$ cat src/rtl/cpu_pkg.sv
// ============================================================================
// Module   : cpu_pkg
// Purpose  : Shared datapath widths, XZR encoding and the MEM/WB record type.
// Revision : 1.0 - initial release
// ============================================================================
`default_nettype none

package cpu_pkg;

  localparam int DATA_W = 64;
  localparam int ADDR_W = 5;

  localparam logic [4:0] XZR = 5'd31;

  // Same field layout the forwarding unit consumes from the WB stage.
  typedef struct packed {
    logic              valid;
    logic              regwrite;
    logic [ADDR_W-1:0] rd;
    logic [DATA_W-1:0] data;
  } mem_wb_t;

endpackage

`default_nettype wire

$ cat src/rtl/mem_wb_stage_if.sv
// ============================================================================
// Module   : mem_wb_if
// Purpose  : MEM-side capture inputs, pipeline control and WB-side outputs.
// Revision : 1.0 - initial release
// ============================================================================
`default_nettype none

interface mem_wb_if #(
  parameter int DATA_W = 64,
  parameter int ADDR_W = 5
);

  logic              stall;
  logic              flush;

  logic              mem_valid;
  logic              mem_regwrite;
  logic              mem_memtoreg;
  logic [ADDR_W-1:0] mem_rd;
  logic [DATA_W-1:0] mem_alu_result;
  logic [DATA_W-1:0] mem_load_data;

  logic              wb_valid;
  logic              wb_en;
  logic [ADDR_W-1:0] wb_rd;
  logic [DATA_W-1:0] wb_data;

  // Pipeline control and the upstream MEM stage drive the stage inputs.
  modport master (
    output stall,
    output flush,
    output mem_valid,
    output mem_regwrite,
    output mem_memtoreg,
    output mem_rd,
    output mem_alu_result,
    output mem_load_data,
    input  wb_valid,
    input  wb_en,
    input  wb_rd,
    input  wb_data
  );

  modport slave (
    input  stall,
    input  flush,
    input  mem_valid,
    input  mem_regwrite,
    input  mem_memtoreg,
    input  mem_rd,
    input  mem_alu_result,
    input  mem_load_data,
    output wb_valid,
    output wb_en,
    output wb_rd,
    output wb_data
  );

endinterface

`default_nettype wire

$ cat src/rtl/mem_wb_stage_retire_counter.sv
// ============================================================================
// Module   : retire_counter
// Purpose  : Free-running retired-instruction counter, wraps silently.
// Revision : 1.0 - initial release
// ============================================================================
`default_nettype none

module retire_counter #(
  parameter int CNT_W = 32
) (
  input  wire logic             clk,
  input  wire logic             reset,
  input  wire logic             en,
  output logic      [CNT_W-1:0] count
);

  logic [CNT_W-1:0] count_q;

  always_ff @(posedge clk) begin
    if (!reset) begin
      count_q <= '0;
    end else if (en) begin
      count_q <= count_q + CNT_W'(1);
    end
  end

  assign count = count_q;

endmodule

`default_nettype wire

$ cat src/rtl/mem_wb_stage.sv
// ============================================================================
// Module   : mem_wb_stage
// Purpose  : MEM/WB pipeline register with capture-time writeback select.
// Revision : 1.0 - initial release
// ============================================================================
`default_nettype none

module mem_wb_stage #(
  parameter int DATA_W = 64,
  parameter int ADDR_W = 5,
  parameter int CNT_W  = 32
) (
  input  wire logic             clk,
  input  wire logic             reset,
  mem_wb_if.slave               bus,
  output logic      [CNT_W-1:0] retire_count
);

  import cpu_pkg::*;

  localparam logic [ADDR_W-1:0] ZERO_REG = ADDR_W'(XZR);

  logic              valid_q;
  logic              regwrite_q;
  logic [ADDR_W-1:0] rd_q;
  logic [DATA_W-1:0] data_q;

  logic [DATA_W-1:0] wb_sel;
  logic              retire_en;

  // Select at capture so the WB-to-regfile path carries no mux.
  assign wb_sel = bus.mem_memtoreg ? bus.mem_load_data : bus.mem_alu_result;

  always_ff @(posedge clk) begin
    if (!reset) begin
      valid_q    <= 1'b0;
      regwrite_q <= 1'b0;
      rd_q       <= '0;
      data_q     <= '0;
    end else if (bus.flush) begin
      valid_q    <= 1'b0;
      regwrite_q <= 1'b0;
      rd_q       <= '0;
      data_q     <= '0;
    end else if (!bus.stall) begin
      valid_q    <= bus.mem_valid;
      regwrite_q <= bus.mem_valid & bus.mem_regwrite;
      rd_q       <= bus.mem_rd;
      data_q     <= wb_sel;
    end
  end

  assign bus.wb_valid = valid_q;
  assign bus.wb_rd    = rd_q;
  assign bus.wb_data  = data_q;

  // Gating with stall keeps a held instruction from writing on every stalled edge.
  assign bus.wb_en = valid_q & regwrite_q & (rd_q != ZERO_REG) & ~bus.stall;

  assign retire_en = valid_q & ~bus.stall;

  retire_counter #(
    .CNT_W (CNT_W)
  ) u_retire_counter (
    .clk   (clk),
    .reset (reset),
    .en    (retire_en),
    .count (retire_count)
  );

endmodule

`default_nettype wire

$ cat src/flat_wrapper.sv
// flat-port wrapper written by rule: the top's interface ports become plain ports
module mem_wb_stage_flat import cpu_pkg::*;
#(
  parameter int DATA_W = 64,
  parameter int ADDR_W = 5,
  parameter int CNT_W  = 32
)
  (clk, reset, retire_count, bus_stall, bus_flush, bus_mem_valid, bus_mem_regwrite, bus_mem_memtoreg, bus_mem_rd, bus_mem_alu_result, bus_mem_load_data, bus_wb_valid, bus_wb_en, bus_wb_rd, bus_wb_data);
  mem_wb_if #(.DATA_W(DATA_W), .ADDR_W(ADDR_W)) bus_i ();
  input  wire logic clk;
  input  wire logic reset;
  output logic      [CNT_W-1:0] retire_count;
  input wire logic [$bits(bus_i.stall)-1:0] bus_stall;
  input wire logic [$bits(bus_i.flush)-1:0] bus_flush;
  input wire logic [$bits(bus_i.mem_valid)-1:0] bus_mem_valid;
  input wire logic [$bits(bus_i.mem_regwrite)-1:0] bus_mem_regwrite;
  input wire logic [$bits(bus_i.mem_memtoreg)-1:0] bus_mem_memtoreg;
  input wire logic [$bits(bus_i.mem_rd)-1:0] bus_mem_rd;
  input wire logic [$bits(bus_i.mem_alu_result)-1:0] bus_mem_alu_result;
  input wire logic [$bits(bus_i.mem_load_data)-1:0] bus_mem_load_data;
  output wire logic [$bits(bus_i.wb_valid)-1:0] bus_wb_valid;
  output wire logic [$bits(bus_i.wb_en)-1:0] bus_wb_en;
  output wire logic [$bits(bus_i.wb_rd)-1:0] bus_wb_rd;
  output wire logic [$bits(bus_i.wb_data)-1:0] bus_wb_data;
  assign bus_i.stall = bus_stall;
  assign bus_i.flush = bus_flush;
  assign bus_i.mem_valid = bus_mem_valid;
  assign bus_i.mem_regwrite = bus_mem_regwrite;
  assign bus_i.mem_memtoreg = bus_mem_memtoreg;
  assign bus_i.mem_rd = bus_mem_rd;
  assign bus_i.mem_alu_result = bus_mem_alu_result;
  assign bus_i.mem_load_data = bus_mem_load_data;
  assign bus_wb_valid = bus_i.wb_valid;
  assign bus_wb_en = bus_i.wb_en;
  assign bus_wb_rd = bus_i.wb_rd;
  assign bus_wb_data = bus_i.wb_data;
  mem_wb_stage #(.DATA_W(DATA_W), .ADDR_W(ADDR_W), .CNT_W(CNT_W)) u_core (.clk(clk), .reset(reset), .bus(bus_i), .retire_count(retire_count));
endmodule
$ cat config.mk
export PLATFORM = asap7
export DESIGN_NAME = mem_wb_stage_flat
export DESIGN_NICKNAME = d
export VERILOG_FILES = /design/src/rtl/cpu_pkg.sv /design/src/rtl/mem_wb_stage_if.sv /design/src/rtl/mem_wb_stage_retire_counter.sv /design/src/rtl/mem_wb_stage.sv /design/src/flat_wrapper.sv
export SDC_FILE = /design/constraint.sdc
export NUM_CORES = 1
export LEC_CHECK = 0
export BUFFER_PORTS_ARGS = -buffer_cell BUFx4_ASAP7_75t_R
export CORE_ASPECT_RATIO = 0.8
export CORE_UTILIZATION = 50
export CORNER = TC
export DETAILED_ROUTE_END_ITERATION = 7
export PLACE_DENSITY = 0.87
export SLEW_MARGIN = 20
export SYNTH_ARGS = -nofsm -noshare
export SYNTH_HDL_FRONTEND = slang
export SYNTH_HIERARCHICAL = 1
export SYNTH_MINIMUM_KEEP_SIZE = 0
export SYNTH_SLANG_ARGS = --single-unit
$ cat constraint.sdc
# times in ps, capacitances in fF
create_clock -name clk -period 347 [get_ports clk]
set_input_delay 69.4 -clock clk [delete_from_list [all_inputs] [get_ports clk]]
set_output_delay 69.4 -clock clk [all_outputs]
set_load 5 [all_outputs]
; ---- After elaboration in Yosys (flattened, before gate mapping)
; Cells that the tools add are included.
[word_totals]
reg_bits = 103
latch_bits = 0
mem_bits_rw = 0
romBits = 0
in_bits = 140
out_inout_bits = 103
elab_cells = 16
n_memories = 0
[op_classes]
n_addsub = 1
n_mul = 0
div_mod_pow = 0
magnitude_cmp = 0
eq_ne = 1
shift = 0
muxes = 1
bitwise_logic = 7
n_reduce_logical = 1
[ops]
columns = cell, n
row1 = two-way mux 64 bit, 1
row2 = "adder 32 x 1 -> 32 bit, second input constant", 1
row3 = AND 1 bit, 5
row4 = "inequality test 5 bit, second input constant", 1
row5 = NOT 1 bit, 2
row6 = OR reduction 2 bit, 1

; ---- Depth between registers and ports, before layout
; Gate-level depths: netlist (run 1).
[depth]
depth_word = 3
mapped_depth = 9
ltp_nobuf = 6

; ---- Cells and area by module
; Netlist (run 1), hierarchy kept.
[modules_own_cells]
columns = mod, instances, cells_each, area_each_um2, seq_area_each_um2
row1 = mem_wb_stage, 1, 455, 53.290, 20.704
row2 = retire_counter, 1, 188, 23.765, 9.331

; ---- Worst setup path before layout (run 1)
; Ideal clock, no wire load.
[synth_timing]
path_type = input to register
from = input bus_stall
to = register u_core.u_retire_counter.count_q[29], in the netlist u_core/u_retire_counter/count[29]
setup_ps = 14.8
arrival_ps = 317.9
t_required_ps = 332.2
path_slack_ps = 14.3
stages = 9
path_buffers = 3
cell_sequence = BUFx3 BUFx3 NOR2x2 INVx1 OR4x2 BUFx6f OR4x1 XNOR2x1 AND2x4
[synth_via]
elab_chain_len = 2
[synth_rtl]
columns = item, line_no
row1 = "start, declared", flat_wrapper.sv:13  ; input wire logic [$bits(bus_i.stall)-1:0] bus_stall;
row2 = NOT 1 bit, mem_wb_stage.sv:60  ; assign retire_en = valid_q & ~bus.stall;
row3 = AND 1 bit, mem_wb_stage.sv:60
row4 = via u_core.retire_en, mem_wb_stage.sv:29  ; logic retire_en;
row5 = "end signal, assigned", mem_wb_stage_retire_counter.sv:23  ; count_q <= count_q + CNT_W'(1);
row6 = "end, declared", mem_wb_stage_retire_counter.sv:17  ; logic [CNT_W-1:0] count_q;
; The timed path passes the listed nets, and every way through them passes these cells.
; A chain may end at the register's enable or synchronous reset.

; ---- Final worst setup path (run 1)
[layout_timing]
from = register u_core.u_retire_counter.count_q[7], in the netlist u_core/u_retire_counter/count[7]
to = register u_core.u_retire_counter.count_q[14], in the netlist u_core/u_retire_counter/count[14]
[layout_via]
elab_chain_len = 1
[layout_rtl]
columns = item, line_no
row1 = adder 32 x 1 -> 32 bit, mem_wb_stage_retire_counter.sv:23
; Every way passes these cells.

==> results of run 1 <==
[Yosys cell counts (all sizes together)]
| cell type | instances |
|---|---|
| INV | 107 |
| OAI21 | 9 |
| NAND2 | 69 |
| DFFHQN | 103 |
| NOR2 | 1 |
| OR2 | 13 |
| OA211 | 72 |
| AND3 | 15 |
| OR5 | 7 |
| BUF | 41 |
| AO21 | 65 |
| OA21 | 1 |
| OR4 | 18 |
| AND2 | 83 |
| OR3 | 22 |
| XNOR2 | 17 |
[stage by stage]
step	instance area [µm²]	util	setup slack, ps
after global routing	104	0.698	37.6
after detailed placement	101	0.679	16.8
after floorplan	77.1	-	14.3
after global placement	101	0.679	22.5
after CTS	104	0.695	43.6
final	104	0.698	40.7
[state kept, by name, indices dropped and copies added (netlist names)]
name,cells
u_core/bus.wb_valid,1
u_core/regwrite_q,1
u_core/bus.wb_rd,5
u_core/u_retire_counter/count,32
u_core/bus.wb_data,64
[layer usage]
| metal | GRT usage | share of wire | vias to the layer above |
|---|---|---|---|
| M7 | 0 | 0 | - |
| M4 | 0.0838 | 0.16 | 140 |
| M2 | 0.211 | 0.34 | 3120 |
| M1 | - | - | 2530 |
| M5 | 0.0385 | 0.062 | 0 |
| M3 | 0.200 | 0.44 | 456 |
| M6 | 0 | 0 | 0 |
[path summary, 6_finish.rpt]
kind,cells after the start,start,end
min,3,bus_mem_regwrite,u_core/regwrite_q
max,6,u_core/u_retire_counter/count[7],u_core/u_retire_counter/count[14]
max reg2reg,6,u_core/u_retire_counter/count[7],u_core/u_retire_counter/count[14]
min reg2reg,2,u_core/u_retire_counter/count[9],u_core/u_retire_counter/count[9]
[kinds of logic (layout without fill, tap and decap cells)]
| logic type | after synthesis | in the layout | synth area share |
|---|---|---|---|
| xor gates and xnor gates | 17 | 17 | 0.0369 |
| buffers and inverters | 148 | 376 | 0.109 |
| AOI/OAI and AO/OA | 147 | 147 | 0.198 |
| and+or+nand+nor | 228 | 228 | 0.267 |
| DFF | 103 | 103 | 0.390 |
[power by group]
part	internal, W	switching [W]	leakage, nW
Combinational	0.0000934	0.0000661	82.1
Sequential	0.000361	0.00000737	22.8
Clock	0.000120	0.000117	3.05
Total	0.000575	0.000190	108
[area by class of cell]
| type | instances | area (µm²) | share of cell area |
|---|---|---|---|
| clock buffer | 14 | 2.10 | 0.0202 |
| sequential | 103 | 30.0 | 0.288 |
| tap | 80 | 2.33 | 0.0224 |
| timing repair buffer | 253 | 26.1 | 0.251 |
| inverter | 107 | 4.72 | 0.0454 |
| multi-input combinational | 392 | 38.7 | 0.371 |
| clock inverter | 2 | 0.175 | 0.00168 |
[tightest hold or removal path: cells and delay by family]
| kind | cells | cell delay (ps) |
|---|---|---|
| buf+inv | 1 | 22 |
| compound gates | 1 | 22 |
| simple gates | 1 | 16 |
==> metrics.md, run 1 <==
| Metric | Value |
|---|---|
| Status | `completed` |
| FF-to-FF setup slack | `41 ps` |
| Slew headroom | `0.576` |
| Pin count of the biggest net entering global routing | `137` |
| CTS Buf Count | `9` |
| Cell mode on critical path | `OR3x1` |
| GRT Overall Usage | `0.107` |
| Die Y | `13.1 µm` |
| Routed M4 length | `between 200 and 300 µm` |
| Total wire length | `around 1.8 mm` |
| Sequential fraction of the synthesis area | `0.390` |
| TritonRoute pass-1 iters | `4` |
| Final cell count without fillers | `approximately 950` |
| Crit Path Max Fanout | `10` |
| Mapped Area | `77.1 µm²` |
| Final period util | `0.883` |
| Type of destination of the critical path | `flip-flop` |
| Post-synth top area cell | `DFFHQNx1` |
| Clk slew on worst S/H paths | `30 ps` |
| Die Wd | `15.9 µm` |
| Crit path time final | `306 ps` |
| Synthesized instance count | `between 600 and 700` |
| Max-cap violations | `0` |
| Crit path buf inv count | `1` |
| WS Path Type | `flip-flop to flip-flop` |
| M3 WL | `799 µm` |
| Min-delay worst type | `primary input to flip-flop` |
| DRT antenna net count | `0` |
| Nets@finish | `just over 1,000` |
| Req. time, crit path | `~400 ps` |
| Final GP Congestion | `0.591` |
| Vias in the first global route | `slightly above 6,000` |
| M2 wire length | `around 600 µm` |
| Wirelength per Cell | `1.92 µm` |
| Largest cells by area after synthesis | `DFFHQNx1 (39%), OA211x2 (11%), AND2x2 (9.3%)` |
| Setup bufs post-CTS | `0` |
| Fillers | `759` |
| Post-Place Cells | `slightly above 900` |
| Synth-to-layout area growth | `35.2%` |
| Total grt overflow | `0` |
| Total of warnings raised by yosys | `34` |
| Power per cell area | `7350 nW/µm²` |
| Residual DRC | `0` |
| Clock buffer depth | `2` |
| Hold Buf Count CTS | `0` |
| Worst Tran Pin Value | `136 ps` |
| Commonest non-fill, non-tap cell in the layout | `BUFx4` |
| Share of layout cells above drive strength 1 | `0.519` |
| Critical path arrival | `360 ps` |
| Worst path cell trace | `OR3x1, OR4x2, BUFx3, OR3x1, XNOR2x1, AND2x2` |
| Post-DR vias/cell | `6.57` |
| CTS tree | `done` |
| Power Total | `0.000765 W` |
| Starting DRC count in detailed routing | `130` |
| Mean Syn Cell Area | `0.120 µm²` |
| Setup TNS | `0 ps` |
| Slowest stage cell, crit path | `DFFHQNx1` |
| I/O Pins | `243` |
| Max-slew violation count | `0` |
| Vias | `6,246` |
| Peak VDD IR | `3790 µV` |
| Clk Latency, worst-skew pair | `between 60 and 70 ps` |
| Cell family with most CP delay | `simple AND/OR/NAND/NOR gates` |
| P_leak | `108 nW` |
| Worst hold slack | `46.7 ps` |
| Unique masters post-synth | `23` |
| FF+latch count, synth | `103` |
| CP Launch Type | `flip-flop` |
| CP peak stage delay | `around 71 ps` |
| HPWL Detailed | `between 1 and 1.5 mm` |
| Initial core utilization | `0.516` |
| Final Hold Viols | `0` |
| FMAX | `3.26 GHz` |
| Row count | `40` |
| First-pass GRT wire length | `approximately 2.9 mm` |
| H-tree levels | `3` |
| Diodes inserted | `0` |
| Clock Skew | `between 4 and 5 ps` |
| RSZ-0062 raised after global routing | `no` |
| Die area | `roughly 210 µm²` |
| Share of the synthesized area in the top cell type | `0.390` |
| Synthesized net count | `783` |
| CTS root buf | `BUFx4` |
| Final setup fails | `0` |
| Cts repair resizes | `0` |
| Port Buf Inserts | `~240` |
| Clk sinks | `103` |
| Most frequent cells in the layout | `BUFx4 (251), INVx1 (106), DFFHQNx1 (103), AND2x2 (82), OA211x2 (72)` |
| Core Region | `149 µm²` |
Power figures use the tool's default switching activity.
==> run 2, diff against run 1 <==
--- a/config.mk
+++ b/config.mk
@@ -5,9 +5,10 @@
 export SDC_FILE = /design/constraint.sdc
 export NUM_CORES = 1
 export LEC_CHECK = 0
+export ABC_AREA = 1
 export BUFFER_PORTS_ARGS = -buffer_cell BUFx4_ASAP7_75t_R
 export CORE_ASPECT_RATIO = 0.8
-export CORE_UTILIZATION = 50
+export CORE_UTILIZATION = 53
 export CORNER = TC
 export DETAILED_ROUTE_END_ITERATION = 7
 export PLACE_DENSITY = 0.87
==> metrics.md, run 2 <==
| Metric | Value |
|---|---|
| Min-delay worst type | `primary input to flip-flop` |
| RSZ-0062 raised after global routing | `no` |
| Cell family with most CP delay | `simple AND/OR/NAND/NOR gates` |
| Max reg flops | `64` |
| Switch Pwr | `0.000221 W` |
| Power Total | `0.000796 W` |
| Logic pwr share | `0.246` |
| Mapped Area | `101 µm²` |
| Final GP Congestion | `roughly 0.57` |
| Crit Path Max Fanout | `5` |
| Initial core utilization | `0.539` |
| Crit path buf inv count | `1` |
| WS Path Type | `flip-flop to primary output` |
| HPWL Detailed | `1.71 mm` |
| Wirelength per Cell | `1.81 µm` |
| Largest cells by area after synthesis | `DFFHQNx1 (30%), NAND2x1 (15%), AND2x2 (11%)` |
| Clock buffer depth | `2` |
| Commonest non-fill, non-tap cell in the layout | `BUFx4` |
| H-tree levels | `3` |
| Clk sinks | `~100` |
| Total grt overflow | `0` |
| Synth Flop Type | `DFFHQNx1` |
| Routed M4 length | `246 µm` |
| Clk Latency, worst-skew pair | `67 ps` |
| Die Wd | `17.4 µm` |
| Sw Share | `0.278` |
| Post-Place Cells | `1,167` |
| Vias | `approximately 7,200` |
| Clock Skew | `between 5 and 6 ps` |
| Final period util | `0.889` |
| Placed cell area | `124 µm²` |
| Slew headroom | `0.251` |
| Vias in the first global route | `slightly above 7,000` |
| FMAX | `3.24 GHz` |
| Starting DRC count in detailed routing | `90` |
| Sequential fraction of the synthesis area | `0.298` |
| Critical path arrival | `239 ps` |
| CTS Buf Count | `9` |
| Seq pwr share | `0.462` |
| CP peak stage delay | `61 ps` |
| CP Launch Type | `flip-flop` |
| Setup bufs post-CTS | `0` |
| Cts repair resizes | `0` |
| GRT Overall Usage | `0.106` |
| CTS root buf | `BUFx4` |
| Synthesized instance count | `867` |
| Finished Cell Area | `around 130 µm²` |
| Req. time, crit path | `roughly 280 ps` |
| Share of layout cells above drive strength 1 | `0.415` |
| Diodes inserted | `0` |
| Final cell count without fillers | `between 1,000 and 1,500` |
| I/O Pins | `243` |
| Unique masters post-synth | `30` |
| Most frequent cells in the layout | `BUFx4 (251), NAND2x1 (168), AND2x2 (132), NOR2x1 (122), INVx1 (114)` |
| Core Region | `between 150 and 200 µm²` |
| Peak VDD IR | `2950 µV` |
| Multi-input logic area | `between 50 and 60 µm²` |
| Register area | `30.0 µm²` |
| Port Buf Inserts | `242` |
| Clk slew on worst S/H paths | `28 ps` |
| Die Y | `between 10 and 15 µm` |
| Type of destination of the critical path | `primary output` |
| Post-synth top area cell | `DFFHQNx1` |
| Share of the synthesized area in the top cell type | `0.298` |
| CTS tree | `done` |
| DRT antenna net count | `0` |
| Max-slew violation count | `0` |
| Pin count of the biggest net entering global routing | `142` |
| Row count | `45` |
| Post-DR vias/cell | `6.11` |
| Pre-CTS WS | `43.7 ps` |
| Residual DRC | `0` |
| Final setup fails | `0` |
| Slowest stage cell, crit path | `DFFHQNx1` |
| Clock Power Share | `0.292` |
| Fillers | `between 1,000 and 1,500` |
| FF+latch count, synth | `103` |
| Hold Buf Count CTS | `0` |
| Final Hold Viols | `0` |
| Synth-to-layout area growth | `25.1%` |
| Die area | `250 µm²` |
| P_leak | `115 nW` |
| Power per cell area | `6310 nW/µm²` |
| Nets@finish | `1,228` |
| Setup TNS | `0 ps` |
| Total of warnings raised by yosys | `34` |
| Total wire length | `2.14 mm` |
| First-pass GRT wire length | `approximately 3.4 mm` |
| Status | `completed` |
| Final worst slack | `38.6 ps` |
| Synthesized net count | `1,007` |
| Top cells by count, synth | `NAND2x1 (168), AND2x2 (132), NOR2x1 (122), INVx1 (114), DFFHQNx1 (103)` |
| Internal | `0.000574 W` |
| M3 WL | `942 µm` |
| Ys async rst share | `0` |
| TritonRoute pass-1 iters | `2` |
| Crit path time final | `308 ps` |
| Worst path cell trace | `NOR2x1, NAND2x1, AOI21x1, BUFx4` |
| Mean Syn Cell Area | `approximately 0.12 µm²` |
| Max-cap violations | `0` |
| M2 wire length | `814 µm` |
| Count leader, synth | `NAND2x1` |
| Worst Tran Pin Value | `240 ps` |
-- run 2: cell types whose count changed after synthesis, moves of 20 or more --
| cell | delta |
|---|---|
| AOI21x1 | +77 |
| AND2x2 | +50 |
| OA211x2 | -71 |
| AO21x1 | -62 |
| NOR2x1 | +122 |
| NAND2x1 | +99 |
| OR3x1 | -20 |
-- run 2: cell type report --
class,count,share of cell area
multi-input combinational,604,0.476
timing repair buffer,253,0.206
inverter,117,0.0414
sequential,103,0.238
clock inverter,2,0.00139
clock buffer,14,0.0158
tap,90,0.0208
-- run 2: cell families after synthesis --
group / Yosys count / synth area share
AOI/OAI and AO/OA: 112 / 0.132
buffers and inverters: 160 / 0.107
and+or+nand+nor: 492 / 0.463
DFF: 103 / 0.298
-- run 2: power groups by stage --
stage,clock [W],sequential (W),combinational [W]
2_1_floorplan,0,0.000382,0.000131
4_1_cts,0.000236,0.000367,0.000196
5_1_grt,0.000246,0.000368,0.000204
3_5_place_dp,0,0.000382,0.000195
6_report,0.000233,0.000367,0.000196
3_3_place_gp,0,0.000382,0.000194
-- run 2: worst paths after layout --
path | start | to | slack [ps] | depth (start not counted)
worst max register to register | u_core/bus.wb_valid | u_core/u_retire_counter/count[29] | 77 | 9
worst min-delay path | bus_mem_rd[4] | u_core/bus.wb_rd[4] | 26 | 3
worst max-delay path | u_core/bus.wb_valid | bus_wb_en | 39 | 4
worst min register to register | u_core/bus.wb_rd[1] | u_core/bus.wb_rd[1] | 65 | 1
-- run 2: through the flow --
stage | hold WS, ps | util
global route | 21.5 | 0.674
detailed placement | 66.5 | 0.662
global placement | 65.9 | 0.662
finish | 26.2 | 0.674
CTS | 23.1 | 0.674
floorplan | 62.4 | -
-- run 2: worst reg2reg max path, stage by stage, from the launching register on --
cell and delay, ps:
DFFHQNx1 62, NOR2x1 38, INVx5 29, NOR2x1 24
INVx1 19, NOR2x1 17, NAND3x1 18, NOR2x1 17
AND2x2 26, NOR2x2 10
-- run 2: per-layer routing --
layer  track usage  vias to the layer above  part of all wire
M2           0.227                     3608              0.38
M7               0                        -                 0
M6               0                        0                 0
M4          0.0539                      142              0.12
M1               -                     3038                 -
M5          0.0425                        0             0.062
M3           0.199                      436              0.44
